`config.mk`:
```
export PLATFORM = asap7
export DESIGN_NAME = activation_scheduler_flat
export DESIGN_NICKNAME = d
export VERILOG_FILES = /design/src/rtl/activation_scheduler_if.sv /design/src/rtl/activation_scheduler.sv /design/src/flat_wrapper.sv
export SDC_FILE = /design/constraint.sdc
export NUM_CORES = 1
export LEC_CHECK = 0
export BUFFER_PORTS_ARGS = -buffer_cell BUFx4_ASAP7_75t_R
export CORE_MARGIN = 3
export CORE_UTILIZATION = 45
export CORNER = TC
export DETAILED_ROUTE_END_ITERATION = 6
export PLACE_DENSITY_LB_ADDON = 0.15
export SLEW_MARGIN = 10
export SYNTH_ARGS = -nofsm -noshare
export SYNTH_HDL_FRONTEND = slang
export SYNTH_SLANG_ARGS = --single-unit
```
`constraint.sdc`:
```
# times in ps, capacitances in fF
create_clock -name clk -period 410 [get_ports clk]
set_clock_uncertainty 5 [all_clocks]
set_input_delay 82 -clock clk [delete_from_list [all_inputs] [get_ports clk]]
set_output_delay 82 -clock clk [all_outputs]
set_load 5 [all_outputs]
```
`src/rtl/activation_scheduler_if.sv`:
```
// Bundle of the scheduler's vector handshakes and shared-activation-unit link.
// Latency: none (wires only).
// Backpressure: carries in_valid/in_ready and out_valid/out_ready; no storage here.
interface activation_scheduler_if #(
    parameter int N  = 4,
    parameter int W  = 8,
    parameter int CW = 2
);
    logic             in_valid;
    logic             in_ready;
    logic [N*W-1:0]   in_z;
    logic [W-1:0]     act_z;
    logic [W-1:0]     act_a;
    logic             out_valid;
    logic             out_ready;
    logic [N*W-1:0]   out_a;
    logic             busy;
    logic [CW-1:0]    idx;

    // Scheduler side
    modport slave (
        input  in_valid, in_z, act_a, out_ready,
        output in_ready, act_z, out_valid, out_a, busy, idx
    );

    // Upstream/downstream/activation-unit side
    modport master (
        output in_valid, in_z, act_a, out_ready,
        input  in_ready, act_z, out_valid, out_a, busy, idx
    );
endinterface

```
`src/rtl/activation_scheduler.sv`:
```
// Time-multiplexes one shared combinational activation unit over an N-element vector.
// Latency: capture edge = cycle 0, RUN on cycles 1..N, out_valid from cycle N+1; one vector per N+2 cycles.
// Backpressure: in_ready low from capture until the result is taken; out_a held in DONE until out_ready.
module activation_scheduler #(
    parameter int N  = 4,
    parameter int W  = 8,
    parameter int CW = 2
) (
    input  logic                  clk,
    input  logic                  rst,
    activation_scheduler_if.slave bus
);

    typedef enum logic [1:0] {
        IDLE = 2'd0,
        RUN  = 2'd1,
        DONE = 2'd2
    } state_t;

    localparam logic [CW-1:0] LAST = CW'(N - 1);

    state_t        state_q, state_d;
    logic [CW-1:0] cnt_q, cnt_d;
    logic [W-1:0]  zbuf [N];
    logic [W-1:0]  rbuf [N];
    logic          capture;

    // A vector is only taken while idle; in_valid in RUN/DONE has no effect.
    assign capture = (state_q == IDLE) && bus.in_valid;

    // State and element counter registers
    always_ff @(posedge clk) begin
        if (rst) begin
            state_q <= IDLE;
            cnt_q   <= '0;
        end else begin
            state_q <= state_d;
            cnt_q   <= cnt_d;
        end
    end

    // Operand buffer: private snapshot of in_z so upstream may change it after capture
    always_ff @(posedge clk) begin
        if (rst) begin
            for (int i = 0; i < N; i++) zbuf[i] <= '0;
        end else if (capture) begin
            for (int i = 0; i < N; i++) zbuf[i] <= bus.in_z[W*i +: W];
        end
    end

    // Result buffer: one activated element written per RUN cycle, kept after hand-off
    always_ff @(posedge clk) begin
        if (rst) begin
            for (int i = 0; i < N; i++) rbuf[i] <= '0;
        end else if (state_q == RUN) begin
            rbuf[cnt_q] <= bus.act_a;
        end
    end

    // Next-state and counter logic; counter stops at N-1 and never wraps
    always_comb begin
        state_d = state_q;
        cnt_d   = cnt_q;
        case (state_q)
            IDLE: begin
                if (bus.in_valid) begin
                    state_d = RUN;
                    cnt_d   = '0;
                end
            end
            RUN: begin
                if (cnt_q == LAST) state_d = DONE;
                else               cnt_d   = cnt_q + CW'(1);
            end
            DONE: begin
                if (bus.out_ready) begin
                    state_d = IDLE;
                    cnt_d   = '0;
                end
            end
            default: begin
                state_d = IDLE;
                cnt_d   = '0;
            end
        endcase
    end

    // Moore output decode from registered state, counter and buffers
    always_comb begin
        bus.in_ready  = 1'b0;
        bus.out_valid = 1'b0;
        bus.busy      = 1'b0;
        bus.act_z     = '0;
        bus.idx       = '0;
        bus.out_a     = '0;
        for (int i = 0; i < N; i++) bus.out_a[W*i +: W] = rbuf[i];
        case (state_q)
            IDLE: bus.in_ready = 1'b1;
            RUN: begin
                bus.busy  = 1'b1;
                bus.act_z = zbuf[cnt_q];
                bus.idx   = cnt_q;
            end
            DONE: begin
                bus.busy      = 1'b1;
                bus.out_valid = 1'b1;
            end
            default: bus.in_ready = 1'b0;
        endcase
    end

endmodule
```
`src/flat_wrapper.sv`:
```
// flat-port wrapper written by rule: the top's interface ports become plain ports
module activation_scheduler_flat 
#(
    parameter int N  = 4,
    parameter int W  = 8,
    parameter int CW = 2
)
  (clk, rst, bus_in_valid, bus_in_z, bus_act_a, bus_out_ready, bus_in_ready, bus_act_z, bus_out_valid, bus_out_a, bus_busy, bus_idx);
  activation_scheduler_if #(.N(N), .W(W), .CW(CW)) bus_i ();
  input  logic clk;
  input  logic rst;
  input wire logic [$bits(bus_i.in_valid)-1:0] bus_in_valid;
  input wire logic [$bits(bus_i.in_z)-1:0] bus_in_z;
  input wire logic [$bits(bus_i.act_a)-1:0] bus_act_a;
  input wire logic [$bits(bus_i.out_ready)-1:0] bus_out_ready;
  output wire logic [$bits(bus_i.in_ready)-1:0] bus_in_ready;
  output wire logic [$bits(bus_i.act_z)-1:0] bus_act_z;
  output wire logic [$bits(bus_i.out_valid)-1:0] bus_out_valid;
  output wire logic [$bits(bus_i.out_a)-1:0] bus_out_a;
  output wire logic [$bits(bus_i.busy)-1:0] bus_busy;
  output wire logic [$bits(bus_i.idx)-1:0] bus_idx;
  assign bus_i.in_valid = bus_in_valid;
  assign bus_i.in_z = bus_in_z;
  assign bus_i.act_a = bus_act_a;
  assign bus_i.out_ready = bus_out_ready;
  assign bus_in_ready = bus_i.in_ready;
  assign bus_act_z = bus_i.act_z;
  assign bus_out_valid = bus_i.out_valid;
  assign bus_out_a = bus_i.out_a;
  assign bus_busy = bus_i.busy;
  assign bus_idx = bus_i.idx;
  activation_scheduler #(.N(N), .W(W), .CW(CW)) u_core (.clk(clk), .rst(rst), .bus(bus_i));
endmodule
```
==> reports/results.txt, run 1 <==
Number of global-route vias before repair -> 2,825
Die Width -> 15.8 µm
Sequential area share after synthesis -> 0.475
Setup TNS -> 0 ps
Number of clock sinks -> 70
Core Footprint -> 91.9 µm²
Clock root buffer -> BUFx2
Static leakage -> 53.7 nW
Gp weighted congestion -> 0.524
GRT Overall Usage -> 0.0496
I/O Pins -> 89
DR vias/cell -> 6.45
Crit path kind -> reg2out
Final-report setup violation count -> 0
Antenna-violating nets left -> 0
DRT iter0 DRCs -> 86
Hold WC Path Type -> in2reg
Worst skew pair latency -> 63 ps
Hold path cells -> 2
Dpl cell area -> 52.3 µm²
# hold bufs at CTS -> 0
Post-route minimum period -> 382 ps
Status -> completed
Fin crit share -> 0.931
Largest net degree at the start of global routing -> 33
Ys Warns -> 1
RSZ-0062 raised after global routing -> no
R2R depth -> 4
Post-Syn Area -> 43.0 µm²
Clock-pin slew on the worst setup and hold paths -> 37 ps
Final Max Tran Viols -> 0
Std-Cell Rows -> 35
Count of different cell masters after synthesis -> 26
Antenna Cells -> 0
Worst EP required -> 323 ps
TritonCTS Buffers -> 9
Syn-to-layout area delta -> 26.3%
Detailed Place HPWL -> 816 µm
PwrDens -> 8940 nW/µm²
DR vias -> 3,030
CTS tree -> done
Mean Syn Cell Area -> 0.138 µm²
Die ar. -> 249 µm²
FMAX -> 2.62 GHz
Final wirelength -> 1020 µm
CP Max Fanout -> 23
Max-cap violations -> 0
Most common cell after layout, fill and taps aside -> BUFx4
Peak VDD IR -> 0.00282 V
Share of layout cells above drive strength 1 -> 0.480
# nets final -> 439
Slew headroom -> 0.501
Depth of the CTS H-tree -> 3
DR pass1 iterations -> 3
Slew at the pin with the worst max-slew slack -> 160 ps
CP startpoint kind -> register
CTS Buffer Depth -> 2
Highest-count cells in the layout ignoring fill and taps -> 88 x BUFx4, 69 x INVx1, 69 x DFFHQNx1
Total power -> 0.486 mW
Number of remaining DRC errors -> 0
Finished Cell Area -> 54.3 µm²
FF+latch count, synth -> 70
Port Buf Inserts -> 88
Die Height -> 15.8 µm
Initial cell density of the core -> 0.468
Post-synthesis net count -> 356
Mapped Cells -> 312
Post-synthesis async set-or-reset flop share -> 0
Overflow after GRT -> 0
Routed length per instance -> 2.18 µm
Ys flop type -> DFFHQNx1
Final hold vios -> 0
WP data arrival -> 295 ps
Global-route wire length before repair -> 1540 µm
CP Capture Type -> output pin
==> routing by layer <==
metal / track usage / up-vias / wire, µm
M7: 0 / - / 0
M6: 0 / 0 / 0
M5: 0.0320 / 2 / 98
M4: 0.0361 / 64 / 155
M3: 0.0796 / 191 / 400
M2: 0.100 / 1550 / 369
M1: - / 1223 / -
==> timing repair <==
action / 4_1_cts / 5_1_grt
endpoints found under the setup margin: 0 / 3
resized for setup: 0 / 1
setup buffers: 0 / 0
==> cell type report <==
class | instances | area (µm²)
Fill cell | 505 | 37.5
Sequential cell | 70 | 20.4
Multi-Input combinational cell | 152 | 17.4
Timing Repair Buffer | 91 | 9.30
Inverter | 71 | 3.13
Tap cell | 70 | 2.04
Clock buffer | 14 | 1.82
Clock inverter | 2 | 0.175
==> metrics by stage <==
stage | std cells | util | hold WS [ps] | worst slack [ps]
6_report | 470 | 0.591 | 32.8 | 28.5
5_1_grt | 470 | 0.591 | 27.2 | 16.4
4_1_cts | 470 | 0.591 | 31.3 | 14.0
3_5_place_dp | 454 | 0.569 | 60.5 | 77.9
3_3_place_gp | 454 | 0.569 | 61.2 | 80.4
2_1_floorplan | 312 | - | 59.5 | 128
==> flip-flops by register name (all words and copies together) (netlist names), named ones only <==
name / cells
u_core.cnt_q: 2
u_core.state_q: 2
u_core.rbuf: 32
u_core.zbuf: 32
==> critical path: stages, from the launching register on <==
cell	delay [ps]
DFFHQNx2	85
BUFx6f	38
NAND2x1	12
OA211x2	36
OA21x2	24
BUFx4	30
==> Yosys cell counts (3+ instances only) <==
| master | n | area [µm²] |
|---|---|---|
| BUFx3 | 5 | 0.437 |
| AO21x1 | 3 | 0.262 |
| OR3x1 | 3 | 0.262 |
| BUFx2 | 9 | 0.656 |
| AO32x1 | 8 | 0.933 |
| OAI21x1 | 17 | 1.98 |
| BUFx6f | 3 | 0.437 |
| INVx1 | 69 | 3.02 |
| AO22x1 | 10 | 1.31 |
| OA21x2 | 24 | 2.45 |
| AND3x1 | 4 | 0.350 |
| NAND2x1 | 18 | 1.57 |
| AO22x2 | 30 | 4.37 |
| AND2x2 | 4 | 0.350 |
| OA211x2 | 21 | 2.45 |
| DFFHQNx1 | 70 | 20.4 |
==> path summary, 6_finish.rpt <==
kind / from / to / slack, ps
min reg2reg: u_core.zbuf[3][0] / u_core.zbuf[3][0] / 60
max: register / bus_act_z[0] / 28
max reg2reg: u_core.state_q[1] / u_core.rbuf[2][5] / 126
min: bus_in_z[8] / u_core.zbuf[1][0] / 33
==> kinds of logic (layout without fill, tap and decap cells) <==
logic type / count (synthesis) / after routing / share of synthesized area
buffers and inverters: 90 / 178 / 0.121
DFF: 70 / 70 / 0.475
AOI/OAI and AO/OA: 114 / 114 / 0.323
and+or+nand+nor: 38 / 38 / 0.0820
==> report_power, final <==
group          internal, mW  total (mW)  leakage (nW)  switching [mW]
combinational        0.0495      0.0981          35.4          0.0486
sequential            0.220       0.230          15.6         0.00973
clock                0.0834       0.157          2.59          0.0738
(Power assumes the default switching activity.)
==> inputs of run 2 (changes only) <==
- clock period: 410 -> 362 ps (I/O delays scaled with it)
==> reports/results.txt, run 2 (synthesized netlist as in run 1, its figures left out) <==
DRT iter0 DRCs -> 107 (+24%)
Depth of the CTS H-tree -> 3 (unchanged)
Number of remaining DRC errors -> 0 (unchanged)
Core Footprint -> 91.9 µm² (unchanged)
Syn-to-layout area delta -> 25.6%
Share of layout cells above drive strength 1 -> 0.486 (+0.00642)
PwrDens -> 9210 nW/µm² (+3.0%)
Largest net degree at the start of global routing -> 33 (unchanged)
# nets final -> 444 (+1.1%)
Crit-path max cell delay -> 88 ps (+3 ps)
Global-route wire length before repair -> 1570 µm (+1.8%)
Final-report setup violation count -> 0 (unchanged)
Antenna Cells -> 0 (unchanged)
Pre-CTS setup slack -> 67.1 ps (-10.8 ps)
Gp weighted congestion -> 0.518 (-1.2%)
Final hold vios -> 0 (unchanged)
Die Height -> 15.8 µm (unchanged)
Std-Cell Rows -> 35 (unchanged)
CP Max Fanout -> 13 (-43%)
# hold bufs at CTS -> 0 (unchanged)
Most common cell after layout, fill and taps aside -> BUFx4
Peak VDD IR -> 0.00230 V (-18%)
Routed length per instance -> 2.19 µm (+0.49%)
Final setup margin -> 14.2 ps (-14.2 ps)
Worst r2r src -> u_core.state_q[1]
DR vias/cell -> 6.44 (-0.17%)
Clock-pin slew on the worst setup and hold paths -> 37 ps (about the same)
Overflow after GRT -> 0 (unchanged)
Worst EP required -> 285 ps (-38 ps)
CTS Buffer Depth -> 2 (unchanged)
Final Max Tran Viols -> 0 (unchanged)
Crit path kind -> reg2out
Hold WC Path Type -> in2reg
GRT Overall Usage -> 0.0509 (+0.00129)
Highest-count cells in the layout ignoring fill and taps -> 88 x BUFx4, 69 x INVx1, 69 x DFFHQNx1
Detailed Place HPWL -> 818 µm (+0.23%)
RSZ-0062 raised after global routing -> no
Slowest CP cell -> DFFHQNx1
Status -> completed
Number of global-route vias before repair -> 2,874 (+1.7%)
CP Capture Type -> output pin
Registers with the most flip-flops -> u_core.rbuf x32, u_core.zbuf x32
Post-route minimum period -> 348 ps
Antenna-violating nets left -> 0 (unchanged)
Die Width -> 15.8 µm (unchanged)
Initial cell density of the core -> 0.468 (unchanged)
DR pass1 iterations -> 4 (+1)
Clock root buffer -> BUFx2
TritonCTS Buffers -> 9 (unchanged)
Dpl cell area -> 52.5 µm² (+0.39%)
Max-cap violations -> 0 (unchanged)
Setup TNS -> 0 ps (unchanged)
DR vias -> 3,057 (+0.89%)
Slew at the pin with the worst max-slew slack -> 116 ps (-44.0 ps)
FMAX -> 2.88 GHz
Final wirelength -> 1040 µm (+1.6%)
WP data arrival -> 270 ps (-24 ps)
CP startpoint kind -> register
Finished Cell Area -> 54.0 µm² (-0.51%)
Number of clock sinks -> 70 (unchanged)
CTS tree -> done
Worst skew pair latency -> 64 ps (about the same)
Worst hold start -> bus_in_z[21]
Slew headroom -> 0.639 (+0.138)
I/O Pins -> 89 (unchanged)
Fin crit share -> 0.961
Critical Path Start -> u_core.state_q[1]
Port Buf Inserts -> 88 (unchanged)
Die ar. -> 249 µm² (unchanged)
Critical path, cell by cell -> AND2x2 -> OR2x2 -> BUFx4
Static leakage -> 53.3 nW (-0.78%)
run 2: what timing repair did:
item | CTS | global route
gates resized for setup | 2 | 3
setup buffers | 0 | 2
setup endpoints to repair | 8 | 8
run 2: through the flow:
step / std cells / total power, mW / util / hold slack [ps]
floorplan: 312 / 0.349 / - / 59.5
global placement: 457 / 0.382 / 0.572 / 61.0
detailed placement: 457 / 0.383 / 0.572 / 61.2
CTS: 473 / 0.499 / 0.586 / 20.2
global route: 475 / 0.513 / 0.588 / 15.3
finish: 475 / 0.498 / 0.588 / 22.0
run 2: final timing paths:
path | cells after the start | slack, ps | to
worst min-delay path | 2 | 22 | u_core.zbuf[2][5]
worst max register to register | 4 | 81 | u_core.zbuf[1][2]
worst min register to register | 2 | 60 | u_core.zbuf[3][1]
worst max-delay path | 3 | 14 | bus_busy
run 2: worst max-delay path: cells and delay by family (launching register included):
| family | cells | cell delay [ps] |
|---|---|---|
| buf+inv | 1 | 31 |
| flops | 1 | 88 |
| simple gates | 2 | 86 |
run 2: area by class of cell:
cell class / count / area, µm²
clock buffers: 11 / 0.889
repair buffers: 96 / 9.74
flip-flops and latches: 70 / 20.4
well taps: 70 / 2.04
inverters: 71 / 3.13
multi-input cells: 152 / 17.4
fillers: 511 / 37.8
clock inverters: 5 / 0.394
run 2: per-layer routing:
| layer | vias to the layer above | share of wire | GRT usage | routed length (µm) |
|---|---|---|---|---|
| M1 | 1233 | - | - | - |
| M2 | 1563 | 0.38 | 0.104 | 394 |
| M3 | 187 | 0.37 | 0.0762 | 381 |
| M4 | 72 | 0.15 | 0.0382 | 155 |
| M5 | 2 | 0.10 | 0.0370 | 109 |
| M6 | 0 | 0 | 0 | 0 |
| M7 | - | 0 | 0 | 0 |
run 2: where the power goes:
group / internal (mW) / switching (mW)
Clock: 0.0411 / 0.0840
Combinational: 0.0567 / 0.0566
Sequential: 0.250 / 0.00947
Total: 0.347 / 0.150
==> inputs of run 3 (changes only) <==
- CELL_PAD_IN_SITES_DETAIL_PLACEMENT: unset -> 1
- CELL_PAD_IN_SITES_GLOBAL_PLACEMENT: unset -> 1
- CORE_UTILIZATION: 45 -> 42
==> reports/results.txt, run 3 (synthesized netlist as in run 1, its figures left out) <==
TritonCTS Buffers -> 9 (unchanged)
FMAX -> 2.88 GHz (about the same)
DR vias/cell -> 6.53 (+1.5%)
Final core utilization -> 0.574 (-0.0142)
GRT Overall Usage -> 0.0495 (-0.00134)
Gp weighted congestion -> 0.512 (-1.0%)
Slew at the pin with the worst max-slew slack -> 163 ps (+47.4 ps)
Fin crit share -> 0.960 (about the same)
Fill count -> 689 (+35%)
Worst r2r src -> u_core.state_q[0]
Static leakage -> 56.6 nW (+6.3%)
DRT iter0 DRCs -> 63 (-41%)
Core Footprint -> 97.6 µm² (+6.3%)
Initial cell density of the core -> 0.441 (-0.0277)
Die Height -> 16.1 µm (+2.2%)
CP startpoint kind -> register
Setup TNS -> 0 ps (unchanged)
Global-route wire length before repair -> 1610 µm (+3.1%)
Final hold vios -> 0 (unchanged)
Final wirelength -> 1100 µm (+5.7%)
Most common cell after layout, fill and taps aside -> BUFx4
RSZ-0062 raised after global routing -> no
PwrDens -> 11,400 nW/µm² (+24%)
Std-Cell Rows -> 36 (+2.9%)
Syn-to-layout area delta -> 30.3%
DR pass1 iterations -> 4 (unchanged)
Routed length per instance -> 2.30 µm (+5.2%)
DR vias -> 3,116 (+1.9%)
Registers with the most flip-flops -> u_core.rbuf x32, u_core.zbuf x32
M4 Wirelength -> 131 µm (-15%)
Post-route minimum period -> 348 ps (-0.189 ps)
WL M2 -> 437 µm (+11%)
Final Max Tran Viols -> 0 (unchanged)
CTS Buffer Depth -> 2 (unchanged)
Peak VDD IR -> 0.00550 V (+140%)
Status -> completed
Highest-count cells in the layout ignoring fill and taps -> 89 x BUFx4, 69 x INVx1, 68 x DFFHQNx1
Crit path kind -> reg2out
Pre-CTS setup slack -> 55.0 ps (-12.1 ps)
Antenna Cells -> 0 (unchanged)
Clock root buffer -> BUFx2
# nets final -> 444 (unchanged)
Slowest CP cell -> DFFHQNx1
Die ar. -> 260 µm² (+4.4%)
Number of remaining DRC errors -> 0 (unchanged)
Slew headroom -> 0.491 (-0.148)
Depth of the CTS H-tree -> 3 (unchanged)
Final-report setup violation count -> 0 (unchanged)
WP data arrival -> 270 ps (about the same)
CP delay by family, top -> flip-flops
Number of clock sinks -> 70 (unchanged)
I/O Pins -> 89 (unchanged)
Worst skew pair latency -> 66 ps (+2 ps)
Final setup margin -> 14.4 ps (+0.189 ps)
CP Capture Type -> output pin
Antenna-violating nets left -> 0 (unchanged)
Clock-pin slew on the worst setup and hold paths -> 40 ps (+4 ps)
Largest net degree at the start of global routing -> 33 (unchanged)
CP Max Fanout -> 16 (+3)
Port Buf Inserts -> 88 (unchanged)
CP Buf/Inv Count -> 2 (+1)
Die Width -> 16.1 µm (+2.2%)
Crit-path max cell delay -> 65 ps (-23 ps)
Number of global-route vias before repair -> 2,893 (+0.66%)
Critical path, cell by cell -> BUFx10 -> NAND2x1 -> OA211x2 -> OA21x2 -> BUFx4
CTS tree -> done
DR WL M3 -> 438 µm (+15%)
Detailed Place HPWL -> 844 µm (+3.2%)
Hold WC Path Type -> in2reg
Overflow after GRT -> 0 (unchanged)
Share of layout cells above drive strength 1 -> 0.489 (+0.00247)
Worst hold start -> bus_in_z[21]
Max-cap violations -> 0 (unchanged)
Worst EP required -> 285 ps (about the same)
run 3: worst reg2reg max path, stage delays in order (launching register included):
cell      delay (ps)
DFFHQNx1          62
BUFx3             24
BUFx3             23
AND2x4            23
NAND2x1           17
AND2x2            65
AO22x2            57
run 3: routing by layer:
| metal | vias to the layer above | global-route usage | part of all wire |
|---|---|---|---|
| M5 | 0 | 0.0276 | 0.084 |
| M7 | - | 0 | 0 |
| M1 | 1233 | - | - |
| M3 | 182 | 0.0802 | 0.40 |
| M4 | 68 | 0.0360 | 0.12 |
| M2 | 1633 | 0.103 | 0.40 |
| M6 | 0 | 0 | 0 |
run 3: timing repair:
item,4_1_cts,5_1_grt
hold buffers,0,0
endpoints found under the setup margin,8,9
setup buffers,1,2
gates cloned,0,1
gates resized for setup,4,3
run 3: worst paths after layout:
path / cells after the start / slack [ps] / endpoint
max: 5 / 14 / bus_act_z[5]
max reg2reg: 6 / 70 / u_core.zbuf[0][5]
min reg2reg: 2 / 59 / u_core.zbuf[3][4]
min: 2 / 20 / u_core.zbuf[2][5]
run 3: area by class of cell:
class,count,area [µm²],share of cell area
inverter,71,3.13,0.0559
multi-input combinational,152,17.4,0.311
clock inverter,1,0.102,0.00182
tap,72,2.10,0.0375
clock buffer,15,3.05,0.0544
timing repair buffer,96,9.81,0.175
sequential,70,20.4,0.365
run 3: where the power goes:
group,internal [mW],total (mW),switching (mW)
clock,0.175,0.265,0.0909
sequential,0.249,0.259,0.00949
combinational,0.0586,0.117,0.0580
total,0.483,0.641,0.158
run 3: metrics by stage:
stage	cell area, µm²	hold slack, ps	total power, mW	cells
3_5_place_dp	52.4	61.0	0.384	457
4_1_cts	55.7	18.3	0.641	474
5_1_grt	56.0	13.3	0.658	477
6_report	56.0	20.4	0.641	477
2_1_floorplan	43.0	59.5	0.349	312
3_3_place_gp	52.4	61.1	0.383	457
